`src/rtl/mux_arbiter_4x2_pkg.sv`:
```
// Shared types and constants for the two-lane, four-FIFO round-robin mux arbiter.
// Holds the FSM state encoding, the lane indices and the per-pair grant function.
package mux_arbiter_4x2_pkg;

    typedef enum logic {
        IDLE   = 1'b0,
        ACTIVE = 1'b1
    } arb_state_e;

    localparam int NUM_LANES = 2;
    localparam int LANE_00   = 0;
    localparam int LANE_11   = 1;
    localparam int CNT_W     = 8;

    // Grant for one FIFO pair: a lone requester wins outright, a tie goes to the rr pointer.
    function automatic logic [1:0] rr_grant(input logic rr, input logic [1:0] empty);
        logic [1:0] grant;
        grant = 2'b00;
        case (~empty)
            2'b01:   grant = 2'b01;
            2'b10:   grant = 2'b10;
            2'b11:   grant = rr ? 2'b10 : 2'b01;
            default: grant = 2'b00;
        endcase
        return grant;
    endfunction

endpackage

```
`src/rtl/mux_arbiter_4x2_rr_pair.sv`:
```
// Round-robin arbiter for one pair of show-ahead FIFOs feeding a single output lane.
// Issues at most one combinational pop per cycle and flips its pointer after every pop.
module rr_pair_arbiter
    import mux_arbiter_4x2_pkg::*;
(
    input  logic       clk_f,
    input  logic       reset,
    input  logic       arb_en,
    input  logic [1:0] empty,
    output logic [1:0] pop,
    output logic       sel
);

    logic rr_q;

    always_comb begin
        pop = 2'b00;
        if (arb_en && !reset) begin
            pop = rr_grant(rr_q, empty);
        end
    end

    assign sel = pop[1];

    // After popping the lower FIFO the pointer moves to the upper one, and vice versa.
    always_ff @(posedge clk_f) begin
        if (reset) begin
            rr_q <= 1'b0;
        end else if (|pop) begin
            rr_q <= pop[0];
        end
    end

endmodule

```
`src/rtl/mux_arbiter_4x2.sv`:
```
// Four input FIFOs merged onto two registered output lanes: FIFOs 0/1 feed lane 00,
// FIFOs 2/3 feed lane 11, each pair arbitrated independently in round-robin order.
module mux_arbiter_4x2
    import mux_arbiter_4x2_pkg::*;
#(
    parameter int DATA_W = 8
) (
    input  logic              clk_f,
    input  logic              reset,
    input  logic              enable,
    input  logic [3:0]        fifo_empty,
    input  logic [DATA_W-1:0] fifo_data_0,
    input  logic [DATA_W-1:0] fifo_data_1,
    input  logic [DATA_W-1:0] fifo_data_2,
    input  logic [DATA_W-1:0] fifo_data_3,
    input  logic [1:0]        out_afull,
    output logic [3:0]        pop,
    output logic [DATA_W-1:0] data_00,
    output logic [DATA_W-1:0] data_11,
    output logic              valid_00,
    output logic              valid_11,
    output logic [CNT_W-1:0]  cnt_00,
    output logic [CNT_W-1:0]  cnt_11,
    output logic              idle
);

    arb_state_e state_q;
    arb_state_e state_d;

    logic                 arb_permit;
    logic [1:0]           pair_en;
    logic [1:0]           pop_a;
    logic [1:0]           pop_b;
    logic                 sel_a;
    logic                 sel_b;
    logic [NUM_LANES-1:0] lane_pop;
    logic [DATA_W-1:0]    lane_word  [NUM_LANES];
    logic [DATA_W-1:0]    lane_data  [NUM_LANES];
    logic [NUM_LANES-1:0] lane_valid;
    logic [CNT_W-1:0]     lane_cnt   [NUM_LANES];
    logic                 idle_q;

    always_comb begin
        state_d = state_q;
        case (state_q)
            IDLE:    if (enable)  state_d = ACTIVE;
            ACTIVE:  if (!enable) state_d = IDLE;
            default: state_d = IDLE;
        endcase
    end

    // Gating with the live enable makes a falling enable suppress pops in that very cycle.
    assign arb_permit = (state_q == ACTIVE) && enable && !reset;
    assign pair_en[LANE_00] = arb_permit && !out_afull[LANE_00];
    assign pair_en[LANE_11] = arb_permit && !out_afull[LANE_11];

    rr_pair_arbiter u_pair_a (
        .clk_f  (clk_f),
        .reset  (reset),
        .arb_en (pair_en[LANE_00]),
        .empty  (fifo_empty[1:0]),
        .pop    (pop_a),
        .sel    (sel_a)
    );

    rr_pair_arbiter u_pair_b (
        .clk_f  (clk_f),
        .reset  (reset),
        .arb_en (pair_en[LANE_11]),
        .empty  (fifo_empty[3:2]),
        .pop    (pop_b),
        .sel    (sel_b)
    );

    assign pop = {pop_b, pop_a};

    assign lane_pop[LANE_00]  = |pop_a;
    assign lane_pop[LANE_11]  = |pop_b;
    assign lane_word[LANE_00] = sel_a ? fifo_data_1 : fifo_data_0;
    assign lane_word[LANE_11] = sel_b ? fifo_data_3 : fifo_data_2;

    // Output registers: data holds when the lane does not pop, valid is a one-cycle strobe.
    always_ff @(posedge clk_f) begin
        if (reset) begin
            state_q <= IDLE;
            idle_q  <= 1'b0;
            for (int k = 0; k < NUM_LANES; k++) begin
                lane_data[k]  <= '0;
                lane_valid[k] <= 1'b0;
                lane_cnt[k]   <= '0;
            end
        end else begin
            state_q <= state_d;
            idle_q  <= (state_d == IDLE) && (&fifo_empty);
            for (int k = 0; k < NUM_LANES; k++) begin
                lane_valid[k] <= lane_pop[k];
                if (lane_pop[k]) begin
                    lane_data[k] <= lane_word[k];
                    lane_cnt[k]  <= lane_cnt[k] + CNT_W'(1);
                end
            end
        end
    end

    assign data_00  = lane_data[LANE_00];
    assign data_11  = lane_data[LANE_11];
    assign valid_00 = lane_valid[LANE_00];
    assign valid_11 = lane_valid[LANE_11];
    assign cnt_00   = lane_cnt[LANE_00];
    assign cnt_11   = lane_cnt[LANE_11];
    assign idle     = idle_q;

endmodule

```
`config.mk`:
```
export PLATFORM = asap7
export DESIGN_NAME = mux_arbiter_4x2
export DESIGN_NICKNAME = d
export VERILOG_FILES = /design/src/rtl/mux_arbiter_4x2_pkg.sv /design/src/rtl/mux_arbiter_4x2_rr_pair.sv /design/src/rtl/mux_arbiter_4x2.sv
export SDC_FILE = /design/constraint.sdc
export NUM_CORES = 1
export LEC_CHECK = 0
export ABC_AREA = 0
export BUFFER_PORTS_ARGS = -buffer_cell BUFx2_ASAP7_75t_R
export CAP_MARGIN = 20
export CORE_MARGIN = 0.75
export CORE_UTILIZATION = 50
export CORNER = TC
export CTS_CLUSTER_DIAMETER = 30
export DETAILED_ROUTE_END_ITERATION = 10
export PLACE_DENSITY = 0.83
export SYNTH_ARGS = -nofsm -noshare
export SYNTH_HDL_FRONTEND = slang
export SYNTH_HIERARCHICAL = 1
export SYNTH_MINIMUM_KEEP_SIZE = 0
export SYNTH_SLANG_ARGS = --single-unit
```
`constraint.sdc`:
```
# times in ps, capacitances in fF
create_clock -name clk_f -period 510 [get_ports clk_f]
set_input_delay 25.5 -clock clk_f [delete_from_list [all_inputs] [get_ports clk_f]]
set_output_delay 25.5 -clock clk_f [all_outputs]
set_load 5 [all_outputs]
```
==> results of run 1 <==
-- worst reg2reg max path: cells and delay by family (launching register included) --
kind	cells	stage delay, ps
AND/OR/NAND/NOR	6	254
AO/OA/AOI/OAI	2	77
flip-flops	1	54
-- flip-flops by register name (all words and copies together) (netlist names) --
signal	cells
state_q	1
lane_valid	2
idle	1
lane_data	16
u_pair_a/rr_q	1
u_pair_b/rr_q	1
lane_cnt	16
-- layout by cell type, fill, tap and decap left out, drive strengths merged --
cell type,n
AO21,2
OAI21,4
OR5,2
BUF,91
OR4,4
OA21,2
OR3,7
DFFHQN,38
AND3,13
AOI21,2
OA211,20
INV,61
OR2,2
AOI211,16
NAND2,20
NOR2,4
XNOR2,6
AND4,1
AND2,11
-- how the worst min path moves through the flow --
stage | slack [ps] | end | startpoint | depth (start not counted)
floorplan | 28 | idle | fifo_empty[2] | 1
global placement | 50 | idle | fifo_empty[2] | 2
detailed placement | 51 | idle | fifo_empty[2] | 2
CTS | 0.6 | idle | fifo_empty[3] | 3
global route | 0.8 | idle | fifo_empty[0] | 3
finish | 3 | idle | fifo_empty[0] | 3
-- power by group --
group / internal [mW] / switching [mW]
Sequential: 0.0884 / 0.000487
Combinational: 0.00658 / 0.00710
Clock: 0.0236 / 0.0279
Total: 0.119 / 0.0355
-- cell type report --
| cell class | count | area (sq um) |
|---|---|---|
| repair buffers | 83 | 6.07 |
| flip-flops and latches | 38 | 11.1 |
| multi-input cells | 116 | 13.1 |
| inverters | 61 | 2.70 |
| fillers | 307 | 18.6 |
| clock buffers | 8 | 0.758 |
| well taps | 54 | 1.57 |
-- layer usage --
metal | routed length, um | global-route usage [%] | share of wire (%)
M2 | 185 | 16.0 | 37
M3 | 230 | 16.2 | 47
M4 | 51 | 3.73 | 10
M5 | 27 | 3.41 | 5.5
M6 | 0 | 0 | 0
M7 | 0 | 0 | 0
-- cell families (layout without fill, tap and decap cells) --
group                  after synthesis  count (layout)  synth area share [%]
buffers and inverters               73             152                  12.9
AND/OR/NAND/NOR                     64              64                  21.4
AO/OA/AOI/OAI                       46              46                  22.4
flip-flops                          38              38                  39.9
XOR/XNOR                             6               6                  3.57
==> impl_metrics.csv, run 1 <==
group,metric,value,unit
run_status,status,"finished, final reports clean",
sta,rsz0062_at_grt,"false",
route,drc,0,
clocking,insertion_delay,52,ps
route,drtIter0Drc,49,
cells_and_area,layout.cells.non_filler,360,
setup_path,crit_buf_inv,0,
global_routing,grt_pass1_wl,827,um
clocking,cts_tree,"done",
logic_synthesis,yosysMostFrequentCell,"INVx1",
cells_and_area,drive_gt1_share,45.1,%
floorplan,die_h,8.96,um
sta,drv_slew,0,
setup_path,cp_top_family,"simple AND/OR/NAND/NOR gates",
global_routing,grt_pass1_vias,2109,
placed_design,placed_area,34.3,sq um
setup_path,worstSetupPathType,"reg -> reg",
logic_synthesis,syn-mean-instance-area,0.122,sq um
clocking,cts_made_buffers,5,
sta,skew,5.05,ps
setup_path,cp_cell_sequence,"OR3x1 -> NOR2x1 -> AND2x4 -> OA211x2 -> NOR2x1 -> OR5x1 -> OAI21x1 -> AND3x2",
setup_path,reg2reg_to,"lane_cnt[0][7]",
route,dr.pass1.iters,3,
pwr,ir_drop,1430,uV
clocking,clock_sinks,38,
global_routing,grt_overflow,0,
pwr,power_leakage,33.8,nW
global_routing,grt_util_all_layers,8.07,%
route,avgViaCountPerCell,5.74,
clocking,clockRootBuffer,"BUFx2",
setup_path,critical_path_peak_fanout,19,
setup_path,crit_top_cell,"NOR2x1",
route,antenna_left,0,
sta,finalCriticalPeriod,398,ps
sta,fmax,2510,MHz
logic_synthesis,synth_seq_cells,38,
logic_synthesis,syn_inst,227,
logic_synthesis,synth_area_leaders,"DFFHQNx1, AOI211x1, INVx1, OA211x2, NAND2x1",
setup_path,critPathArrivalTime,439,ps
logic_synthesis,synth_warnings,34,
setup_path,crit_path_start_kind,"flop",
logic_synthesis,yosys-top-cells-count,"INVx1, DFFHQNx1, NAND2x1, OA211x2, AOI211x1",
setup_path,reg2reg_depth,8,
global_routing,grt_max_degree,21,
setup_path,r2r_start,"state_q",
pwr,finalPower,154,uW
clocking,cts_max_path_buffers,2,
placed_design,dp_hpwl,396,um
setup_path,cp-end-kind,"flop",
setup_path,critical-path-slowest-cell,"OR5x1",
logic_synthesis,synth_cell_type_count,24,
logic_synthesis,async_reset_ff_share,0,%
floorplan,start_util,51.5,%
cells_and_area,final_util,65.5,%
clocking,ctsResizeCount,0,
hold_path,min_path_type,"in -> reg",
cells_and_area,final_design_area_no_fill,35.3,sq um
floorplan,die_x,8.96,um
cells_and_area,nets,346,
placed_design,dp_cells,349,
flow_run,cap_violations,0,
clocking,cts.clk_slew.worst_paths,36,ps
floorplan,core,53.9,sq um
sta,period_share,78.0,%
sta,tightestPinTransition,133,ps
route,post_drt_wl_per_cell,1.37,um
setup_path,worstSetupPathDepth,8,
placed_design,gp_congestion,0.526,
setup_path,slowest_delay,75,ps
placed_design,dp_slack,107,ps
logic_synthesis,synth_area_leader_cell,"DFFHQNx1",
clocking,cts_setup_buffers,0,
route,wl,494,um
logic_synthesis,synth-main-ff-cell,"DFFHQNx1",
sta,final_hold_viol_count,0,
cells_and_area,syn2layout_area_growth,27.1,%
sta,fin_setup_tns,0,ps
floorplan,placementRows,27,
placed_design,portBuffers,79,
logic_synthesis,synth.top_cell.area_share,39.9,%
floorplan,die-area,80.2,sq um
setup_path,rrSetupSlack,112,ps
setup_path,endpoint,"lane_cnt[0][7]",
logic_synthesis,syn_nets,268,
route,via_count,2066,
sta,slew_headroom,58.6,%
sta,setup_viol,0,
pwr,powerDensity,4370,nW/um^2
cells_and_area,n_antenna_cell,0,
floorplan,io_pins,80,
setup_path,critical_path.startpoint,"state_q",
setup_path,critical_path_required,551,ps
logic_synthesis,mappedNetlistArea,27.8,sq um
clocking,htree_num_levels,2,
logic_synthesis,ys_seq_area_share,39.9,%
sta,whs,3.40,ps
sta,layout_setup_ws,112,ps
clocking,holdBufCountCts,2,
No activity file was read; power rests on OpenSTA's default activity.
==> run 2, diff against run 1 <==
--- a/config.mk
+++ b/config.mk
@@ -9,11 +9,11 @@
 export BUFFER_PORTS_ARGS = -buffer_cell BUFx2_ASAP7_75t_R
 export CAP_MARGIN = 20
 export CORE_MARGIN = 0.75
-export CORE_UTILIZATION = 50
+export CORE_UTILIZATION = 46
 export CORNER = TC
 export CTS_CLUSTER_DIAMETER = 30
 export DETAILED_ROUTE_END_ITERATION = 10
-export PLACE_DENSITY = 0.83
+export PLACE_DENSITY = 0.8
 export SYNTH_ARGS = -nofsm -noshare
 export SYNTH_HDL_FRONTEND = slang
 export SYNTH_HIERARCHICAL = 1
==> constraint.sdc (replaced) <==
# times in ps, capacitances in fF
create_clock -name clk_f -period 334 [get_ports clk_f]
set_input_delay 16.7 -clock clk_f [delete_from_list [all_inputs] [get_ports clk_f]]
set_output_delay 16.7 -clock clk_f [all_outputs]
set_load 5 [all_outputs]
==> impl_metrics.csv, run 2 (same netlist as run 1, synthesis figures left out) <==
group,metric,value,unit
run_status,status,"finished, final reports clean",
route,dr.pass1.iters,4,
floorplan,io_pins,80,
sta,tightestPinTransition,131,ps
placed_design,gp_congestion,0.523,
clocking,cts_made_buffers,5,
setup_path,worstSetupPathType,"reg -> out",
clocking,cts.clk_slew.worst_paths,36,ps
setup_path,cp-end-kind,"output pin",
route,wl_m2,204,um
route,drc,0,
floorplan,die-area,86.0,sq um
floorplan,die_h,9.27,um
global_routing,grt_max_degree,21,
cells_and_area,final_cell_mix,"BUFx2, INVx1, DFFHQNx1",
sta,whs,1.93,ps
cells_and_area,final_util,63.6,%
cells_and_area,layout_commonest_cell,"BUFx2",
clocking,insertion_delay,52,ps
hold_path,min_path_type,"in -> reg",
setup_path,crit_path_start_kind,"flop",
cells_and_area,syn2layout_area_growth,33.6,%
floorplan,placementRows,28,
setup_path,critPathArrivalTime,298,ps
pwr,ir_drop,2440,uV
cells_and_area,final_design_area_no_fill,37.1,sq um
cells_and_area,n_antenna_cell,0,
cells_and_area,reg_top3,"lane_cnt: 16 flops, lane_data: 16 flops, lane_valid: 2 flops",
pwr,powerDensity,6620,nW/um^2
sta,skew,5.10,ps
placed_design,portBuffers,79,
route,via_count,2111,
sta,drv_slew,0,
floorplan,die_x,9.27,um
sta,fin_setup_tns,0,ps
sta,period_share,94.1,%
cells_and_area,nets,368,
cells_and_area,drive_gt1_share,48.8,%
route,wl,503,um
floorplan,core,58.4,sq um
route,post_drt_wl_per_cell,1.31,um
placed_design,placed_area,34.7,sq um
floorplan,start_util,47.6,%
clocking,ctsResizeCount,0,
clocking,holdBufCountCts,11,
global_routing,grt_pass1_wl,849,um
sta,finalCriticalPeriod,314,ps
clocking,clockRootBuffer,"BUFx2",
global_routing,grt_overflow,0,
route,routed-wl-m4,55,um
sta,rsz0062_at_grt,"false",
route,m3_length,216,um
clocking,cts_tree,"done",
sta,slew_headroom,59.1,%
flow_run,cap_violations,0,
placed_design,dp_hpwl,392,um
setup_path,critical_path_required,317,ps
sta,fmax,3180,MHz
clocking,htree_num_levels,2,
clocking,cts_setup_buffers,0,
route,avgViaCountPerCell,5.50,
global_routing,grt_util_all_layers,7.32,%
sta,setup_viol,0,
global_routing,grt_pass1_vias,2097,
pwr,finalPower,246,uW
sta,final_hold_viol_count,0,
clocking,cts_max_path_buffers,2,
route,drtIter0Drc,36,
clocking,clock_sinks,38,
setup_path,critical_path_peak_fanout,17,
route,antenna_left,0,
pwr,power_leakage,36.2,nW
[run 2: path summary, 6_finish.rpt]
check / end / depth (start not counted) / from / slack (ps)
max: pop[1] / 6 / state_q / 20
min: lane_data[0][12] / 4 / fifo_data_3[4] / 2
max reg2reg: lane_cnt[0][7] / 8 / state_q / 22
min reg2reg: lane_data[0][12] / 1 / lane_data[0][12] / 57
[run 2: layout make-up]
cell class	count	area, sq um
Fill cell	327	21.3
Multi-Input combinational cell	116	13.1
Sequential cell	38	11.1
Timing Repair Buffer	105	7.73
Inverter	61	2.70
Tap cell	56	1.63
Clock buffer	7	0.773
Clock inverter	1	0.0729
[run 2: per-stage QoR]
step,setup WS (ps),std cells
6_report,19.8,384
5_1_grt,8.94,384
4_1_cts,20.1,374
3_5_place_dp,25.8,355
3_3_place_gp,31.7,355
2_1_floorplan,0.621,227
[run 2: per-layer routing]
layer | vias to the layer above | track usage (%) | share of wire [%]
M7 | - | 0 | 0
M6 | 0 | 0 | 0
M5 | 0 | 2.52 | 5.2
M4 | 39 | 3.92 | 11
M3 | 123 | 12.8 | 43
M2 | 1028 | 16.7 | 41
M1 | 921 | - | -
[run 2: worst max-delay path, stage by stage (launching register included)]
cell      delay [ps]
DFFHQNx1          55
OR3x1             36
NOR2x1            23
AND2x4            23
OA211x2           30
BUFx3             35
BUFx2             38
[run 2: where the power goes]
| group | internal (mW) | switching [mW] | total, mW |
|---|---|---|---|
| Clock | 0.0415 | 0.0445 | 0.0860 |
| Combinational | 0.0125 | 0.0116 | 0.0242 |
| Sequential | 0.135 | 0.000742 | 0.136 |
| Total | 0.189 | 0.0568 | 0.246 |
==> run 3, diff against run 2 <==
--- a/config.mk
+++ b/config.mk
@@ -8,6 +8,7 @@
 export ABC_AREA = 0
 export BUFFER_PORTS_ARGS = -buffer_cell BUFx2_ASAP7_75t_R
 export CAP_MARGIN = 20
+export CORE_ASPECT_RATIO = 0.75
 export CORE_MARGIN = 0.75
 export CORE_UTILIZATION = 46
 export CORNER = TC
@@ -16,6 +17,4 @@
 export PLACE_DENSITY = 0.8
 export SYNTH_ARGS = -nofsm -noshare
 export SYNTH_HDL_FRONTEND = slang
-export SYNTH_HIERARCHICAL = 1
-export SYNTH_MINIMUM_KEEP_SIZE = 0
 export SYNTH_SLANG_ARGS = --single-unit
==> impl_metrics.csv, run 3 <==
group,metric,value,unit
sta,final_hold_viol_count,0,
cells_and_area,reg_top3,"lane_cnt: 16 flops, lane_data: 16 flops, lane_valid: 2 flops",
floorplan,start_util,48.5,%
route,dr.pass1.iters,4,
route,antenna_left,0,
floorplan,placementRows,24,
logic_synthesis,yosysMostFrequentCell,"INVx1",
logic_synthesis,syn_inst,233,
setup_path,critPathArrivalTime,272,ps
logic_synthesis,mappedNetlistArea,28.4,sq um
pwr,power_leakage,36.0,nW
logic_synthesis,synth_area_leaders,"DFFHQNx1, AO21x1, OA21x2, INVx1, AND3x1",
global_routing,grt_max_degree,19,
sta,fin_setup_tns,0,ps
route,via_count,2459,
sta,whs,6.87,ps
route,avgViaCountPerCell,6.21,
sta,rsz0062_at_grt,"false",
logic_synthesis,synth.top_cell.area_share,39.1,%
sta,setup_viol,0,
floorplan,die_x,10.6,um
sta,drv_slew,0,
setup_path,critical_path_peak_fanout,10,
cells_and_area,final_cell_mix,"BUFx2, INVx1, DFFHQNx1",
clocking,clock_sinks,38,
placed_design,dp_hpwl,442,um
setup_path,cp-end-kind,"output pin",
sta,slew_headroom,67.7,%
logic_synthesis,synth-main-ff-cell,"DFFHQNx1",
floorplan,die-area,87.7,sq um
setup_path,slowest_delay,62,ps
clocking,cts_tree,"done",
setup_path,crit_top_cell,"NOR2x1",
logic_synthesis,synth_seq_cells,38,
logic_synthesis,async_reset_ff_share,0,%
route,post_drt_wl_per_cell,1.52,um
floorplan,die_h,8.30,um
logic_synthesis,yosys-top-cells-count,"INVx1, DFFHQNx1, AO21x1",
setup_path,critical-path-slowest-cell,"DFFHQNx1",
flow_run,cap_violations,0,
sta,fmax,3460,MHz
floorplan,core,58.4,sq um
setup_path,worstSetupPathType,"reg -> out",
sta,tightestPinTransition,103,ps
pwr,ir_drop,2140,uV
setup_path,crit_buf_inv,1,
cells_and_area,syn2layout_area_growth,34.7,%
global_routing,grt_util_all_layers,8.89,%
cells_and_area,final_util,65.4,%
sta,skew,3.81,ps
run_status,status,"finished, final reports clean",
cells_and_area,layout_commonest_cell,"BUFx2",
sta,layout_setup_ws,44.8,ps
cells_and_area,fill_cells,323,
route,wl,602,um
global_routing,grt_pass1_wl,1.00,mm
floorplan,io_pins,80,
setup_path,crit_path_start_kind,"flop",
hold_path,min_path_type,"in -> reg",
cells_and_area,nets,388,
placed_design,portBuffers,79,
logic_synthesis,syn-mean-instance-area,0.122,sq um
placed_design,dp_slack,78.4,ps
clocking,cts_max_path_buffers,2,
clocking,cts_made_buffers,5,
sta,period_share,86.6,%
global_routing,grt_pass1_vias,2324,
clocking,clockRootBuffer,"BUFx2",
route,drtIter0Drc,39,
sta,finalCriticalPeriod,289,ps
pwr,powerDensity,6880,nW/um^2
setup_path,cp_cell_sequence,"NOR2x1 -> NOR2x1 -> AND3x1 -> BUFx2",
clocking,htree_num_levels,2,
clocking,cts.clk_slew.worst_paths,34,ps
cells_and_area,drive_gt1_share,44.8,%
setup_path,critical_path_required,317,ps
global_routing,grt_overflow,0,
placed_design,gp_congestion,0.530,
logic_synthesis,synth_warnings,1,
logic_synthesis,syn_nets,274,
logic_synthesis,synth_area_leader_cell,"DFFHQNx1",
logic_synthesis,synth_cell_type_count,26,
route,drc,0,
setup_path,cp_top_family,"simple AND/OR/NAND/NOR gates",
cells_and_area,n_antenna_cell,0,
clocking,insertion_delay,52,ps
logic_synthesis,ys_seq_area_share,39.1,%
[run 3: logic make-up (layout without fill, tap and decap cells)]
logic type             count (synthesis)  count (layout)  synth area share [%]
buffers and inverters                 54             169                  10.5
AOI/OAI and AO/OA                     76              76                  28.8
and+or+nand+nor                       65              65                  21.6
DFF                                   38              38                  39.1
[run 3: cell type report]
cell class	count	area, sq um	share of cell area (%)
Clock buffer	8	0.758	1.98
Inverter	40	1.76	4.62
Multi-Input combinational cell	141	14.3	37.4
Sequential cell	38	11.1	29.0
Tap cell	48	1.40	3.66
Timing Repair Buffer	121	8.89	23.3
[run 3: worst register-to-register path, delay by kind of cell (launching register included)]
kind / cells / stage delay [ps]
buffers and inverters: 1 / 53
and+or+nand+nor: 2 / 42
AOI/OAI and AO/OA: 2 / 72
DFF: 1 / 72
[run 3: metal layers]
metal,GRT usage (%),wire length [um]
M2,19.9,227
M3,16.1,270
M4,4.59,71
M5,2.78,33
M6,0,0
M7,0,0
[run 3: path summary, 6_finish.rpt]
path | start | cells after the start | slack, ps | end
setup / recovery | u_pair_a.rr_q | 4 | 45 | pop[0]
hold / removal | out_afull[0] | 4 | 7 | u_pair_a.rr_q
setup reg to reg | state_q | 5 | 83 | lane_cnt[0][1]
hold reg to reg | u_pair_b.rr_q | 1 | 53 | u_pair_b.rr_q
[run 3: report_power, final]
part	internal, mW	total, mW	switching (mW)
logic	0.0236	0.0460	0.0223
registers	0.137	0.138	0.00154
clock network	0.0360	0.0787	0.0427
[run 3: stage by stage]
stage	cells	area, sq um	total power, mW
2_1_floorplan	233	28.4	0.170
3_3_place_gp	351	34.7	0.182
3_5_place_dp	351	34.7	0.182
4_1_cts	396	38.2	0.263
5_1_grt	396	38.2	0.270
6_report	396	38.2	0.263
[run 3: what timing repair did]
action                    4_1_cts  5_1_grt
gates resized for setup         0        0
setup buffers                   0        0
hold buffers                   37        0
hold endpoints to repair       21        0
